**config.mk**
```make
export PLATFORM = asap7
export DESIGN_NAME = afe_read_seq_flat
export DESIGN_NICKNAME = d
export VERILOG_FILES = /design/src/rtl/pulseox_pkg.sv /design/src/rtl/afe_read_seq_if.sv /design/src/rtl/afe_read_seq_rise_detect.sv /design/src/rtl/afe_read_seq.sv /design/src/flat_wrapper.sv
export SDC_FILE = /design/constraint.sdc
export NUM_CORES = 1
export LEC_CHECK = 0
export ABC_AREA = 0
export BUFFER_PORTS_ARGS = -buffer_cell BUFx2_ASAP7_75t_R
export CORE_ASPECT_RATIO = 0.6
export CORE_UTILIZATION = 30
export CORNER = TC
export CTS_CLUSTER_SIZE = 12
export DETAILED_ROUTE_END_ITERATION = 6
export GPL_TIMING_DRIVEN = 0
export SYNTH_ARGS = -nofsm -noshare
export SYNTH_HDL_FRONTEND = slang
export SYNTH_SLANG_ARGS = --single-unit
```
**constraint.sdc**
```tcl
# times in ps, capacitances in fF
create_clock -name clk -period 280 [get_ports clk]
set_input_delay 28 -clock clk [delete_from_list [all_inputs] [get_ports clk]]
set_output_delay 28 -clock clk [all_outputs]
set_load 5 [all_outputs]
```
**src/rtl/pulseox_pkg.sv**
```systemverilog
// AFE4490 register map and read-sequencer state encoding shared by the pulse-ox blocks.
// Constants and types only; no timing and no handshake.
package pulseox_pkg;

    localparam logic [7:0] REG_CONTROL0    = 8'h00;
    localparam logic [7:0] REG_LED2VAL     = 8'h2A;
    localparam logic [7:0] REG_ALED2VAL    = 8'h2B;
    localparam logic [7:0] REG_LED1VAL     = 8'h2C;
    localparam logic [7:0] REG_ALED1VAL    = 8'h2D;
    localparam logic [7:0] REG_LED2ABSVAL  = 8'h2E;
    localparam logic [7:0] REG_LED1ABSVAL  = 8'h2F;

    localparam int NUM_SLOTS = 6;

    typedef enum logic [1:0] {
        ST_IDLE    = 2'd0,
        ST_WAIT    = 2'd1,
        ST_PUBLISH = 2'd2
    } rd_state_e;

    // Result registers are contiguous, so slot n lives at LED2VAL + n.
    function automatic logic [7:0] slot_addr(input logic [2:0] idx);
        return REG_LED2VAL + {5'd0, idx};
    endfunction

endpackage

```
**src/rtl/afe_read_seq_if.sv**
```systemverilog
// SPI master read handshake: address plus begin pulse out, one-cycle done pulse with data back.
// Pure wiring; the SPI master samples the address on the begin pulse and never stalls it.
interface afe_read_seq_if;
    logic [7:0]  out_addr_r;
    logic        out_r_begin;
    logic [23:0] in_r_data;
    logic        in_r_done;

    modport master (output out_addr_r, output out_r_begin, input in_r_data, input in_r_done);
    modport slave  (input out_addr_r, input out_r_begin, output in_r_data, output in_r_done);
endinterface

```
**src/rtl/afe_read_seq_rise_detect.sv**
```systemverilog
// Rising-edge detector: combinational pulse from the input and a registered previous sample.
// Zero latency; the previous-sample reset value decides whether a level held at reset release counts.
module rise_detect #(
    parameter logic RST_VAL = 1'b1
) (
    input  logic clk,
    input  logic rst_n,
    input  logic d,
    output logic rise
);
    logic prev_q;
    logic prev_d;

    always_comb prev_d = d;

    always_ff @(posedge clk) begin
        if (!rst_n) prev_q <= RST_VAL;
        else        prev_q <= prev_d;
    end

    assign rise = d & ~prev_q;
endmodule

```
**src/rtl/afe_read_seq.sv**
```systemverilog
// Per ADC_RDY edge, reads the six AFE result registers and publishes them as one frame.
// out_r_begin 1 cycle after the edge or the previous done; out_valid 2 cycles after the sixth done.
module afe_read_seq
    import pulseox_pkg::*;
#(
    parameter int TIMEOUT_CYC = 1023
) (
    input  logic               clk,
    input  logic               in_reset_n,
    input  logic               in_r_enable,
    input  logic               in_adc_rdy,
    afe_read_seq_if.master     spi,
    output logic [23:0]        out_led2,
    output logic [23:0]        out_aled2,
    output logic [23:0]        out_led1,
    output logic [23:0]        out_aled1,
    output logic [23:0]        out_led2abs,
    output logic [23:0]        out_led1abs,
    output logic               out_valid,
    output logic               out_overrun,
    output logic               out_timeout
);
    localparam int TW = ($clog2(TIMEOUT_CYC + 1) > 10) ? $clog2(TIMEOUT_CYC + 1) : 10;
    localparam logic [TW-1:0] TIMER_LAST = TW'(TIMEOUT_CYC - 1);

    logic adc_edge;

    rise_detect #(.RST_VAL(1'b1)) u_rdy_edge (
        .clk   (clk),
        .rst_n (in_reset_n),
        .d     (in_adc_rdy),
        .rise  (adc_edge)
    );

    rd_state_e   state_q, state_d;
    logic [2:0]  idx_q, idx_d;
    logic [TW-1:0] timer_q, timer_d;
    logic [23:0] stg_q [NUM_SLOTS];
    logic [23:0] stg_d [NUM_SLOTS];
    logic [23:0] frm_q [NUM_SLOTS];
    logic [23:0] frm_d [NUM_SLOTS];
    logic [7:0]  addr_q, addr_d;
    logic        begin_q, begin_d;
    logic        valid_q, valid_d;
    logic        overrun_q, overrun_d;
    logic        timeout_q, timeout_d;

    always_comb begin
        state_d   = state_q;
        idx_d     = idx_q;
        timer_d   = timer_q;
        stg_d     = stg_q;
        frm_d     = frm_q;
        addr_d    = addr_q;
        begin_d   = 1'b0;
        valid_d   = 1'b0;
        overrun_d = 1'b0;
        timeout_d = 1'b0;
        case (state_q)
            ST_IDLE: begin
                if (adc_edge && in_r_enable) begin
                    idx_d   = 3'd0;
                    addr_d  = REG_LED2VAL;
                    begin_d = 1'b1;
                    timer_d = '0;
                    state_d = ST_WAIT;
                end
            end
            ST_WAIT: begin
                overrun_d = adc_edge;
                if (!in_r_enable) begin
                    state_d = ST_IDLE;
                end else if (spi.in_r_done) begin
                    // A done arriving on the timeout cycle still completes the read.
                    stg_d[idx_q] = spi.in_r_data;
                    if (idx_q == 3'd5) begin
                        state_d = ST_PUBLISH;
                    end else begin
                        idx_d   = idx_q + 3'd1;
                        addr_d  = slot_addr(idx_q + 3'd1);
                        begin_d = 1'b1;
                        timer_d = '0;
                    end
                end else if (timer_q == TIMER_LAST) begin
                    timeout_d = 1'b1;
                    state_d   = ST_IDLE;
                end else begin
                    timer_d = timer_q + TW'(1);
                end
            end
            ST_PUBLISH: begin
                overrun_d = adc_edge;
                if (in_r_enable) begin
                    frm_d   = stg_q;
                    valid_d = 1'b1;
                end
                state_d = ST_IDLE;
            end
            default: state_d = ST_IDLE;
        endcase
    end

    always_ff @(posedge clk) begin
        if (!in_reset_n) begin
            state_q   <= ST_IDLE;
            idx_q     <= 3'd0;
            timer_q   <= '0;
            stg_q     <= '{default: '0};
            frm_q     <= '{default: '0};
            addr_q    <= 8'h00;
            begin_q   <= 1'b0;
            valid_q   <= 1'b0;
            overrun_q <= 1'b0;
            timeout_q <= 1'b0;
        end else begin
            state_q   <= state_d;
            idx_q     <= idx_d;
            timer_q   <= timer_d;
            stg_q     <= stg_d;
            frm_q     <= frm_d;
            addr_q    <= addr_d;
            begin_q   <= begin_d;
            valid_q   <= valid_d;
            overrun_q <= overrun_d;
            timeout_q <= timeout_d;
        end
    end

    assign spi.out_addr_r  = addr_q;
    assign spi.out_r_begin = begin_q;

    assign out_led2    = frm_q[0];
    assign out_aled2   = frm_q[1];
    assign out_led1    = frm_q[2];
    assign out_aled1   = frm_q[3];
    assign out_led2abs = frm_q[4];
    assign out_led1abs = frm_q[5];
    assign out_valid   = valid_q;
    assign out_overrun = overrun_q;
    assign out_timeout = timeout_q;
endmodule

```
**src/flat_wrapper.sv**
```systemverilog
// flat-port wrapper written by rule: the top's interface ports become plain ports
module afe_read_seq_flat import pulseox_pkg::*;
#(
    parameter int TIMEOUT_CYC = 1023
)
  (clk, in_reset_n, in_r_enable, in_adc_rdy, out_led2, out_aled2, out_led1, out_aled1, out_led2abs, out_led1abs, out_valid, out_overrun, out_timeout, spi_out_addr_r, spi_out_r_begin, spi_in_r_data, spi_in_r_done);
  afe_read_seq_if spi_i ();
  input  logic clk;
  input  logic in_reset_n;
  input  logic in_r_enable;
  input  logic in_adc_rdy;
  output logic [23:0] out_led2;
  output logic [23:0] out_aled2;
  output logic [23:0] out_led1;
  output logic [23:0] out_aled1;
  output logic [23:0] out_led2abs;
  output logic [23:0] out_led1abs;
  output logic out_valid;
  output logic out_overrun;
  output logic out_timeout;
  output wire logic [$bits(spi_i.out_addr_r)-1:0] spi_out_addr_r;
  output wire logic [$bits(spi_i.out_r_begin)-1:0] spi_out_r_begin;
  input wire logic [$bits(spi_i.in_r_data)-1:0] spi_in_r_data;
  input wire logic [$bits(spi_i.in_r_done)-1:0] spi_in_r_done;
  assign spi_out_addr_r = spi_i.out_addr_r;
  assign spi_out_r_begin = spi_i.out_r_begin;
  assign spi_i.in_r_data = spi_in_r_data;
  assign spi_i.in_r_done = spi_in_r_done;
  afe_read_seq #(.TIMEOUT_CYC(TIMEOUT_CYC)) u_core (.clk(clk), .in_reset_n(in_reset_n), .in_r_enable(in_r_enable), .in_adc_rdy(in_adc_rdy), .spi(spi_i), .out_led2(out_led2), .out_aled2(out_aled2), .out_led1(out_led1), .out_aled1(out_aled1), .out_led2abs(out_led2abs), .out_led1abs(out_led1abs), .out_valid(out_valid), .out_overrun(out_overrun), .out_timeout(out_timeout));
endmodule
```
# Word level (Yosys, flattened, before mapping)
# Index checks and enable logic that the tools add are counted.
# W data, S select, Z words.
word_totals:
  wordCells: 89
  regBits: 316
  inputBits: 29
  out_inout_bits: 156
op_classes:
  reduce_logical: 13
  magnitude_cmp: 2
  n_bitwise: 6
  n_eq_ne: 12
  addsub: 3
  muxes: 32
op_table:
  columns: ["operator", "n"]
  rows:
  - ["$bwmux W144", 1]
  - ["$demux W24 S3", 1]
  - ["$mux W10", 5]
  - ["$mux W8", 4]
  - ["$mux W24", 1]
  - ["$pmux W10 S2", 1]
  - ["$pmux W8 S2", 1]
  - ["$mux W3", 4]
  - ["$add A10 B1 Y10 const B", 1]
  - ["$eq A10 B10 Y1 const B", 1]
  - ["$mux W2", 5]
  - ["$reduce_and A5 Y1", 2]
  - ["$ne A4 B3 Y1 const B", 2]
  - ["$add A6 B3 Y7 const A", 1]
  - ["$mux W1", 6]
  - ["$ne A2 B2 Y1 const B", 3]
  - ["$ne A3 B3 Y1 const B", 2]
  - ["$pmux W3 S2", 1]
  - ["$reduce_and A2 Y1", 3]
  - ["$reduce_and A3 Y1", 2]
  - ["$ge A4 B4 Y1 const B", 1]
  - ["$lt A4 B1 Y1 const B", 1]
  - ["$not A1 Y1", 4]
  - ["$not A3 Y4", 1]
  - ["13 further kinds", 14]

# Depth between registers and ports, before layout
# Gate-level depths: netlist of run 1.
depth:
  depth_word: 6
  mapped_depth: 8
  mapped_depth_nobuf: 5

# Cells and area by module
# From an unflattened synthesis of run 1, not the netlist that was laid out.
unflattened:
  hier_cells: 1265
  area_unflattened_um2: 176.520
by_module_without_submodules:
  columns: ["module", "cells_per_inst", "area_per_inst_um2", "seq_area_each_um2", "n_inst"]
  rows:
  - ["afe_read_seq", 1261, 175.879, 90.979, 1]
  - ["rise_detect", 4, 0.642, 0.292, 1]

# Worst setup path before layout of run 1
# OpenSTA, ideal clock, no wires.
synth_path:
  kind: "register to register"
  startpoint: "register u_core.idx_q[2]"
  endpoint: "register u_core.stg_q[89] (netlist name)"
  arrival_time_ps: 245.8
  stages_incl_launch_ff: 7
  path_buffers: 1
  setup_time_ps: 20.1
  period_less_slack_ps: 265.9
  path_slack_ps: 14.1
  path_cell_list: "DFFHQNx1 -> INVx1 -> OR4x1 -> OR3x1 -> BUFx2 -> NAND2x1 -> OA211x2"
synth_between:
  elab_chain_cells: 6
  word_cells_on_any_way: 7
  classes_between: "order compare (2); mux (3); bitwise (1); reduce/logical (1)"
synth_rtl:
  columns: ["element", "line", "text"]
  rows:
  - ["from (decl)", "afe_read_seq.sv:36", "logic [2:0] idx_q, idx_d;"]
  - ["from (signal assigned)", "afe_read_seq.sv:117", "idx_q <= idx_d;"]
  - ["$not A3 Y4 (not written as such) *", "afe_read_seq.sv:75", "stg_d[idx_q] = spi.in_r_data;"]
  - ["$ge A4 B4 Y1 (not written as such) or $lt A4 B1 Y1 (tied branches)", "afe_read_seq.sv:75", null]
  - ["$logic_and A1 B1 Y1 (not written as such)", "afe_read_seq.sv:75", null]
  - ["$mux W24 (not written as such)", "afe_read_seq.sv:75", null]
  - ["$demux W24 S3 *", "afe_read_seq.sv:75", null]
  - ["$bwmux W144 *", "afe_read_seq.sv:75", null]
  - ["to (signal assigned)", "afe_read_seq.sv:119", "stg_q <= stg_d;"]
  - ["to (decl)", "afe_read_seq.sv:38", "logic [23:0] stg_q [NUM_SLOTS];"]
# Mark *: on every way between the ends. The rest lies on a longest branch, timed or not.
# A chain may end at the register's enable or synchronous reset.

# Worst setup path in the final report of run 1
layout_path:
  startpoint: "register u_core.state_q[1]"
  endpoint: "register u_core.stg_q[124] (netlist name)"
layout_between:
  elab_chain_cells: 2
layout_rtl:
  columns: ["element", "line", "text"]
  rows:
  - ["from (decl)", "afe_read_seq.sv:35", "rd_state_e state_q, state_d;"]
  - ["from (signal assigned)", "afe_read_seq.sv:116", "state_q <= state_d;"]
  - ["$eq A2 B1 Y1", "afe_read_seq.sv:59", "case (state_q)"]
  - ["$reduce_and A3 Y1 (no line)", null, null]
# Every way passes these cells.

==> results of run 1 <==
==> per-layer routing <==
| metal | global-route usage (%) | up-vias |
|---|---|---|
| M5 | 1.318 | 0 |
| M7 | 0 | - |
| M2 | 22.47 | 7256 |
| M6 | 0 | 0 |
| M4 | 3.063 | 162 |
| M1 | - | 4940 |
| M3 | 14.19 | 945 |
==> what timing repair did <==
item                       in CTS  in global routing
pin swaps                       1                  4
hold endpoints to repair      159                  0
setup buffers                   1                  1
gates cloned                    1                  0
setup endpoints to repair     182                202
gates resized for setup        19                 21
hold buffers                   63                  0
==> power by group through the flow <==
stage               combinational, µW  sequential [µW]  clock (µW)
finish                           90.2             1340        1230
global route                     94.6             1340        1280
CTS                              90.0             1340        1240
detailed placement               73.5             1380           0
global placement                 73.2             1380           0
floorplan                        37.2             1380           0
==> how the worst max path moves through the flow <==
stage	startpoint	endpoint	slack [ps]
2_1_floorplan	u_core.idx_q[2]	u_core.stg_q[89]	14
3_3_place_gp	u_core.idx_q[2]	u_core.stg_q[90]	-18
3_5_place_dp	u_core.idx_q[2]	u_core.stg_q[93]	-20
4_1_cts	u_core.state_q[1]	u_core.out_led2[2]	-0.4
5_1_grt	u_core.state_q[1]	u_core.stg_q[126]	0.04
6_report	u_core.state_q[1]	u_core.stg_q[124]	4
==> sequential cells by signal, indices dropped and copies added (netlist names), 2 cells and up <==
name,count
u_core.spi.out_addr_r,5
u_core.stg_q,144
u_core.state_q,2
u_core.out_led1,24
u_core.out_aled2,24
u_core.timer_q,10
u_core.out_led1abs,24
u_core.out_led2abs,24
u_core.idx_q,3
u_core.out_led2,24
u_core.out_aled1,24
==> stage by stage <==
step,worst slack [ps],util (%),cell area (µm²)
floorplan,14.11,-,179.3
global placement,-17.74,33.69,197.6
detailed placement,-19.65,33.69,197.6
CTS,-0.3524,36.25,212.6
global route,0.03669,36.36,213.2
finish,3.751,36.36,213.2
==> layout by cell type, fill, tap and decap left out, types with 5 or more instances in the layout <==
master / netlist / layout
OA211x2: 292 / 292
BUFx4f: 8 / 6
NOR2x1: 6 / 6
AO32x1: 9 / 9
NAND2x1: 248 / 247
BUFx3: 17 / 18
AND4x1: 5 / 5
AND3x1: 13 / 13
OR3x1: 16 / 13
BUFx6f: 8 / 20
BUFx2: 78 / 314
BUFx16f: 0 / 28
AO21x1: 49 / 49
INVx1: 220 / 219
OR4x1: 5 / 5
AND2x2: 9 / 9
OA21x2: 10 / 10
DFFHQNx1: 313 / 312
==> area by class of cell <==
cell class / instances / area (µm²) / share of cell area, %
multi-input combinational: 677 / 69.05 / 32.38
buffer: 111 / 10.22 / 4.793
tie: 2 / 0.08748 / 0.04102
tap: 173 / 5.045 / 2.366
clock buffer: 32 / 9.579 / 4.492
inverter: 222 / 9.783 / 4.588
clock inverter: 1 / 0.1458 / 0.06837
sequential: 313 / 91.29 / 42.81
timing repair buffer: 247 / 18.05 / 8.464
==> worst max-delay path, stage by stage (launching register included) <==
cell and delay (ps):
DFFHQNx1 59, NAND2x1 15, OR4x1 50, OR3x2 46, BUFx6f 28, BUFx4f 27, OA211x2 33
==> kinds of logic after synthesis <==
| group | synth area share [%] |
|---|---|
| compound gates | 23.00 |
| buf+inv | 10.62 |
| xor+xnor | 0.2683 |
| other cells | 0.02439 |
| simple gates | 15.19 |
| flops | 50.90 |
==> key figures, run 1 <==
Power and ir drop
  • Combinational Power Share: 3.4%
  • Lkg Pwr: 0.2304 µW
  • Pwr/cell area: 12,500 mW/mm²
  • Max rail drop VDD: 5145 µV
  • Overall power: 2665 µW
  • Switching share of total power: 21.36%
  • Sequential group share of total power: 50.3%
  • Switching power total: 569.3 µW
  • Clock power frac: 46.3%
  • Internal power: 2095 µW

Worst setup path
  • Startpoint types: flop
  • FF-to-FF path depth: 6
  • Worst Path Required: 366 ps
  • CP arrival: 362 ps
  • CP Class: flop to flop
  • Worst Setup End Kind: flop
  • Critical R2R Launch: u_core.state_q[1]
  • Crit Path Max Fanout: 10
  • R2r setup slk: 4 ps
  • R2R Path End: u_core.stg_q[124]

Synthesis
  • Synth Cell Area: 179.3 µm²
  • Yosys cell types: 31
  • Synth cell count leaders: DFFHQNx1, OA211x2, NAND2x1
  • Yosys Warn Count: 1
  • Seq/Total Area, Yosys: 50.90%
  • Synth Area per Inst: 0.1354 µm²
  • Largest cells by area after synthesis: DFFHQNx1, OA211x2, NAND2x1
  • Yosys reg bits: 313
  • Most frequent cell after synthesis: DFFHQNx1
  • Main synth FF type: DFFHQNx1
  • Post-synth top area share: 50.90%
  • Asr flop ratio synth: 0%
  • Synth area leader: DFFHQNx1
  • Cells after Synth: 1,324

Floorplanning
  • Die Y: 20.94 µm
  • Io pins: 185
  • Die W: 33.56 µm
  • Cell Rows: 69
  • Core ar.: 586.5 µm²
  • Starting Density: 30.57%
  • Die ar.: 702.7 µm²

Global route
  • Total GRT Usage: 8.340%
  • Grt ovf: 0
  • Vias in the first global route: 11,490
  • Pin count of the biggest net entering global routing: 15
  • Global-route wire length before repair: 7.100 mm

STA
  • Fmax: 3620 MHz
  • Tcrit/Tclk final: 98.66%
  • Worst slew margin: 75.21%
  • Skew final: 10.68 ps
  • Final setup viols: 0
  • Final hold violation count: 0
  • Total Neg Setup Slack: 0 ps
  • Worst Max-Slew Pin Slew: 79.33 ps
  • Minimum clock period: 276.2 ps
  • Final Slew Violations: 0
  • RSZ-0062 raised after global routing: no
  • Hold WS: 4.516 ps

Placement
  • HPWL Detailed: 3.503 mm
  • Routability cong.: 0.5759
  • Cell count after placement: 1,679
  • Input/output buffers: 181

Route
  • DR DRC count: 0
  • M3 WL: 2.036 mm
  • WL M4: 639 µm
  • Max Used Layer: M5
  • Iter 0 DRT Violations: 439
  • Routed Antenna Nets: 0
  • Pre-antenna DRT Iters: 4
  • Via/cell ratio: 7.482
  • Routed length per instance: 2.836 µm
  • Wirelength, routed: 5.043 mm
  • DR vias: 13,300
  • Wl on M2: 2.222 mm

Layout
  • Fraction of layout cells with a size suffix above 1: 44.61%
  • Non-filler cells, final: 1,778
  • Final #Nets: 1,633
  • Synthesis-to-layout area growth: 18.93%
  • Diodes inserted: 0
  • Fillers: 2,725

Hold path
  • Min-Delay Path Class: input pin to flop
  • WHS Path Cells: 3
  • Min-Delay Startpoint: spi_in_r_data[14]
  • WHS Endpoint: u_core.stg_q[86]

Run
  • Maxcap violations: 0

Clock network
  • Deepest clock path buffer count: 3
  • H-tree depth: 1
  • CTS tree: built
  • Inserted Clock Buffers: 30
  • Root buffer cell: BUFx8
  • # clock sinks: 313
  • Worst skew pair latency: 99 ps
  • Worst-path clk slew: 13 ps

Outcome
  • Status: finished, final reports clean
Power figures use the tool's default switching activity.
==> inputs of run 2 (changes only) <==
--- a/config.mk
+++ b/config.mk
@@ -13,6 +13,7 @@
 export CTS_CLUSTER_SIZE = 12
 export DETAILED_ROUTE_END_ITERATION = 6
 export GPL_TIMING_DRIVEN = 0
+export MAX_ROUTING_LAYER = M5
 export SYNTH_ARGS = -nofsm -noshare
 export SYNTH_HDL_FRONTEND = slang
 export SYNTH_SLANG_ARGS = --single-unit
==> key figures, run 2 (synthesis results as in run 1) <==
Outcome
  • Status: finished, final reports clean

Route
  • DR DRC count: 0
  • DR vias: 13,150
  • Pre-antenna DRT Iters: 4
  • Wirelength, routed: 5.038 mm
  • Iter 0 DRT Violations: 511
  • Via/cell ratio: 7.397
  • Routed length per instance: 2.834 µm
  • Routed Antenna Nets: 0

Worst setup path
  • R2r setup slk: 3 ps
  • Startpoint types: flop
  • CP arrival: 362 ps
  • Worst Path Required: 365 ps
  • Crit Path Max Fanout: 10
  • Slowest CP cell: DFFHQNx1
  • Critical R2R Launch: u_core.state_q[1]
  • Crit-path cells: NAND2x1 -> OR4x1 -> OR3x2 -> BUFx6f -> BUFx4f -> OA211x2
  • Crit path launch: u_core.state_q[1]
  • Worst Setup End Kind: flop
  • Slowest stage delay, CP: 59 ps
  • CP Class: flop to flop

Layout
  • Most frequent cells in the layout: BUFx2, DFFHQNx1, OA211x2
  • Most common cell after layout, fill and taps aside: BUFx2
  • Largest register FFs: 144
  • Final #Nets: 1,633
  • Util after Layout: 36.36%
  • Diodes inserted: 0
  • Synthesis-to-layout area growth: 18.92%
  • Top reg by flops: u_core.stg_q
  • Fraction of layout cells with a size suffix above 1: 44.61%

STA
  • Worst Max-Slew Pin Slew: 76.86 ps
  • Minimum clock period: 276.8 ps
  • Fmax: 3613 MHz
  • Setup WS post-layout: 3.190 ps
  • Final hold violation count: 0
  • RSZ-0062 raised after global routing: no
  • Worst slew margin: 75.98%
  • Final Slew Violations: 0
  • Skew final: 10.63 ps
  • Final setup viols: 0
  • Tcrit/Tclk final: 98.86%

Hold path
  • Min-Delay Startpoint: spi_in_r_data[21]
  • Min-Delay Path Class: input pin to flop

Floorplanning
  • Cell Rows: 69
  • Core ar.: 586.5 µm²
  • Die Y: 20.94 µm
  • Die ar.: 702.7 µm²
  • Starting Density: 30.57%
  • Io pins: 185
  • Die W: 33.56 µm

Clock network
  • Worst skew pair latency: 98 ps
  • CTS tree: built
  • Inserted Clock Buffers: 30
  • Worst-path clk slew: 14 ps
  • Root buffer cell: BUFx8
  • # clock sinks: 313
  • Deepest clock path buffer count: 3
  • H-tree depth: 1

Global route
  • Vias in the first global route: 11,420
  • Pin count of the biggest net entering global routing: 15
  • Total GRT Usage: 10.86%
  • Global-route wire length before repair: 7.095 mm
  • Grt ovf: 0

Placement
  • Setup slack at placement: -19.69 ps
  • HPWL Detailed: 3.503 mm
  • Routability cong.: 0.6318
  • Input/output buffers: 181

Run
  • Maxcap violations: 0

Power and ir drop
  • Pwr/cell area: 12,490 mW/mm²
  • Max rail drop VDD: 5130 µV
  • Lkg Pwr: 0.2303 µW
[run 2: critical path: cells and delay by family, from the launching register on]
kind / cells / cell delay [ps]
AND/OR/NAND/NOR: 3 / 111
flip-flops: 1 / 59
buffers and inverters: 2 / 54
AO/OA/AOI/OAI: 1 / 33
[run 2: metal layers]
metal	routed length, µm	vias to the layer above	GRT usage, %
M7	0	-	-
M6	0	0	-
M5	127	0	1.156
M4	587	158	2.822
M3	2049	883	14.31
M2	2273	7171	22.75
M1	-	4940	-
[run 2: metrics by stage]
| stage | instance area [µm²] | hold slack (ps) | instances | power (µW) | setup TNS, ps |
|---|---|---|---|---|---|
| 2_1_floorplan | 179.3 | 29.85 | 1325 | 1414 | 0 |
| 3_3_place_gp | 197.6 | 57.89 | 1679 | 1450 | -1283 |
| 3_5_place_dp | 197.6 | 58.33 | 1679 | 1450 | -1418 |
| 4_1_cts | 212.6 | 0.2906 | 1777 | 2671 | -0.4431 |
| 5_1_grt | 213.2 | 1.569 | 1778 | 2714 | 0 |
| 6_report | 213.2 | 3.439 | 1778 | 2664 | 0 |
[run 2: worst paths after layout]
kind,to,cells past startpoint
setup / recovery,u_core.stg_q[141],6
hold / removal,u_core.stg_q[69],3
setup reg to reg,u_core.stg_q[141],6
hold reg to reg,u_core.spi.out_addr_r[2],2
[run 2: area by class of cell]
| class | instances | area, µm² |
|---|---|---|
| Buffer | 111 | 10.21 |
| Clock buffer | 32 | 9.579 |
| Clock inverter | 1 | 0.1458 |
| Multi-Input combinational cell | 677 | 69.05 |
| Timing Repair Buffer | 247 | 18.05 |
| Sequential cell | 313 | 91.29 |
| Inverter | 222 | 9.783 |
| Tap cell | 173 | 5.045 |
| Fill cell | 2725 | 373.3 |
| Tie cell | 2 | 0.08748 |
[run 2: where the power goes]
group	leakage [µW]	switching (µW)	internal, µW
clock	0.0153	508	724
combinational	0.147	58.1	32.0
sequential	0.0685	1.95	1340
[run 2: repair_timing]
item                                    CTS  global route
setup buffers                             1             1
endpoints found under the hold margin   159             0
hold buffers                             63             0
gates cloned                              1             0
resized for setup                        19            21
pin swaps                                 1             4
endpoints found under the setup margin  182           202
==> inputs of run 3 (changes only) <==
==> constraint.sdc (replaced) <==
# times in ps, capacitances in fF
create_clock -name clk -period 280 [get_ports clk]
set_input_delay 14 -clock clk [delete_from_list [all_inputs] [get_ports clk]]
set_output_delay 14 -clock clk [all_outputs]
set_load 5 [all_outputs]
==> key figures, run 3 (synthesis results as in run 1) <==
STA
  • Setup WS post-layout: 3.988 ps
  • Worst Max-Slew Pin Slew: 78.17 ps
  • Total Neg Setup Slack: 0 ps
  • Tcrit/Tclk final: 98.58%
  • Final hold violation count: 0
  • Worst slew margin: 75.57%
  • Fmax: 3623 MHz
  • Final Slew Violations: 0
  • Skew final: 10.95 ps
  • Final setup viols: 0
  • Minimum clock period: 276.0 ps
  • RSZ-0062 raised after global routing: no

Power and ir drop
  • Pwr/cell area: 12,460 mW/mm²
  • Lkg Pwr: 0.2307 µW
  • Internal power: 2097 µW
  • Switching power total: 566.5 µW
  • Clock power frac: 46.2%
  • Switching share of total power: 21.27%
  • Sequential group share of total power: 50.4%
  • Max rail drop VDD: 5148 µV
  • Combinational Power Share: 3.4%

Floorplanning
  • Die Y: 20.94 µm
  • Cell Rows: 69
  • Starting Density: 30.57%
  • Die ar.: 702.7 µm²
  • Core ar.: 586.5 µm²
  • Io pins: 185
  • Die W: 33.56 µm

Layout
  • Fraction of layout cells with a size suffix above 1: 44.82%
  • Most common cell after layout, fill and taps aside: BUFx2
  • Synthesis-to-layout area growth: 19.17%
  • Final #Nets: 1,639
  • Top reg by flops: u_core.stg_q
  • Diodes inserted: 0
  • Most frequent cells in the layout: BUFx2, DFFHQNx1, OA211x2
  • Largest register FFs: 144

Worst setup path
  • Crit-path cells: NAND2x1 -> OR4x1 -> OR3x2 -> BUFx6f -> BUFx4f -> OA211x2
  • CP arrival: 362 ps
  • Worst Setup End Kind: flop
  • Crit Path Max Fanout: 10
  • Slowest CP cell: DFFHQNx1
  • Buf+Inv Stages, Crit Path: 2
  • Slowest stage delay, CP: 60 ps
  • Largest delay contributor family on the critical path: simple AND/OR/NAND/NOR gates
  • Startpoint types: flop
  • CP Class: flop to flop
  • Worst Path Required: 365 ps

Global route
  • Global-route wire length before repair: 6.989 mm
  • Pin count of the biggest net entering global routing: 15
  • Total GRT Usage: 10.61%
  • Vias in the first global route: 11,490
  • Grt ovf: 0

Clock network
  • Deepest clock path buffer count: 3
  • # clock sinks: 313
  • Inserted Clock Buffers: 30
  • Worst-path clk slew: 13 ps
  • H-tree depth: 1
  • CTS tree: built
  • Worst skew pair latency: 99 ps
  • Root buffer cell: BUFx8

Placement
  • HPWL Detailed: 3.503 mm
  • Routability cong.: 0.6318
  • Input/output buffers: 181
  • Setup slack at placement: -19.69 ps

Route
  • Routed length per instance: 2.765 µm
  • M3 WL: 2.059 mm
  • Iter 0 DRT Violations: 456
  • Pre-antenna DRT Iters: 4
  • Wl on M2: 2.214 mm
  • Via/cell ratio: 7.378
  • Routed Antenna Nets: 0
  • DR DRC count: 0
  • Wirelength, routed: 4.933 mm
  • WL M4: 529 µm
  • DR vias: 13,160

Hold path
  • Min-Delay Path Class: input pin to flop

Run
  • Maxcap violations: 0

Outcome
  • Status: finished, final reports clean
[run 3: cell count changes in the layout (fill, tap and decap cells not counted), sizes merged]
cell / previous run / this run
BUF: 390 / 396
[run 3: what timing repair did]
action                                  CTS  global route
pin swaps                                 1             4
hold buffers                             69             0
endpoints found under the setup margin  182           202
resized for setup                        19            21
setup buffers                             1             1
endpoints found under the hold margin   170             0
gates cloned                              1             0
[run 3: worst paths after layout]
path                              endpoint  slack (ps)                      from  depth (start not counted)
setup / recovery         u_core.stg_q[141]           4         u_core.state_q[1]                          6
hold / removal            u_core.stg_q[83]           4         spi_in_r_data[11]                          4
setup reg to reg         u_core.stg_q[141]           4         u_core.state_q[1]                          6
hold reg to reg   u_core.spi.out_addr_r[2]          67  u_core.spi.out_addr_r[2]                          2
[run 3: routing by layer]
layer	global-route usage, %	vias up	share of wire, %
M3	14.38	843	42
M5	1.151	0	2.7
M6	-	0	0
M1	-	4952	-
M4	2.636	154	11
M2	21.84	7213	45
M7	-	-	0
[run 3: worst min-delay path, stage by stage]
cell	delay [ps]
BUFx2	15
BUFx2	18
BUFx2	29
OA211x2	37
[run 3: area by class of cell]
type | instances | area, µm²
fillers | 2742 | 372.8
repair buffers | 253 | 18.49
plain buffers | 111 | 10.21
tie cells | 2 | 0.08748
flip-flops and latches | 313 | 91.29
clock inverters | 1 | 0.1458
multi-input cells | 677 | 69.05
clock buffers | 32 | 9.579
inverters | 222 | 9.783
well taps | 173 | 5.045
[run 3: power groups by stage]
stage	registers, µW	clock network (µW)	logic [µW]
finish	1340	1230	90.3
global route	1340	1280	94.4
CTS	1340	1240	89.9
detailed placement	1380	0	73.4
global placement	1380	0	73.2
floorplan	1380	0	37.2
[run 3: per-stage QoR]
step / hold WS [ps] / utilization (%) / cells / area, µm² / total power (µW)
final: 4.047 / 36.43 / 1784 / 213.7 / 2663
after global routing: 0.7442 / 36.43 / 1784 / 213.7 / 2714
after CTS: 1.322 / 36.33 / 1783 / 213.1 / 2671
after detailed placement: 44.33 / 33.69 / 1679 / 197.6 / 1450
after global placement: 43.89 / 33.69 / 1679 / 197.6 / 1450
after floorplan: 15.85 / - / 1325 / 179.3 / 1414
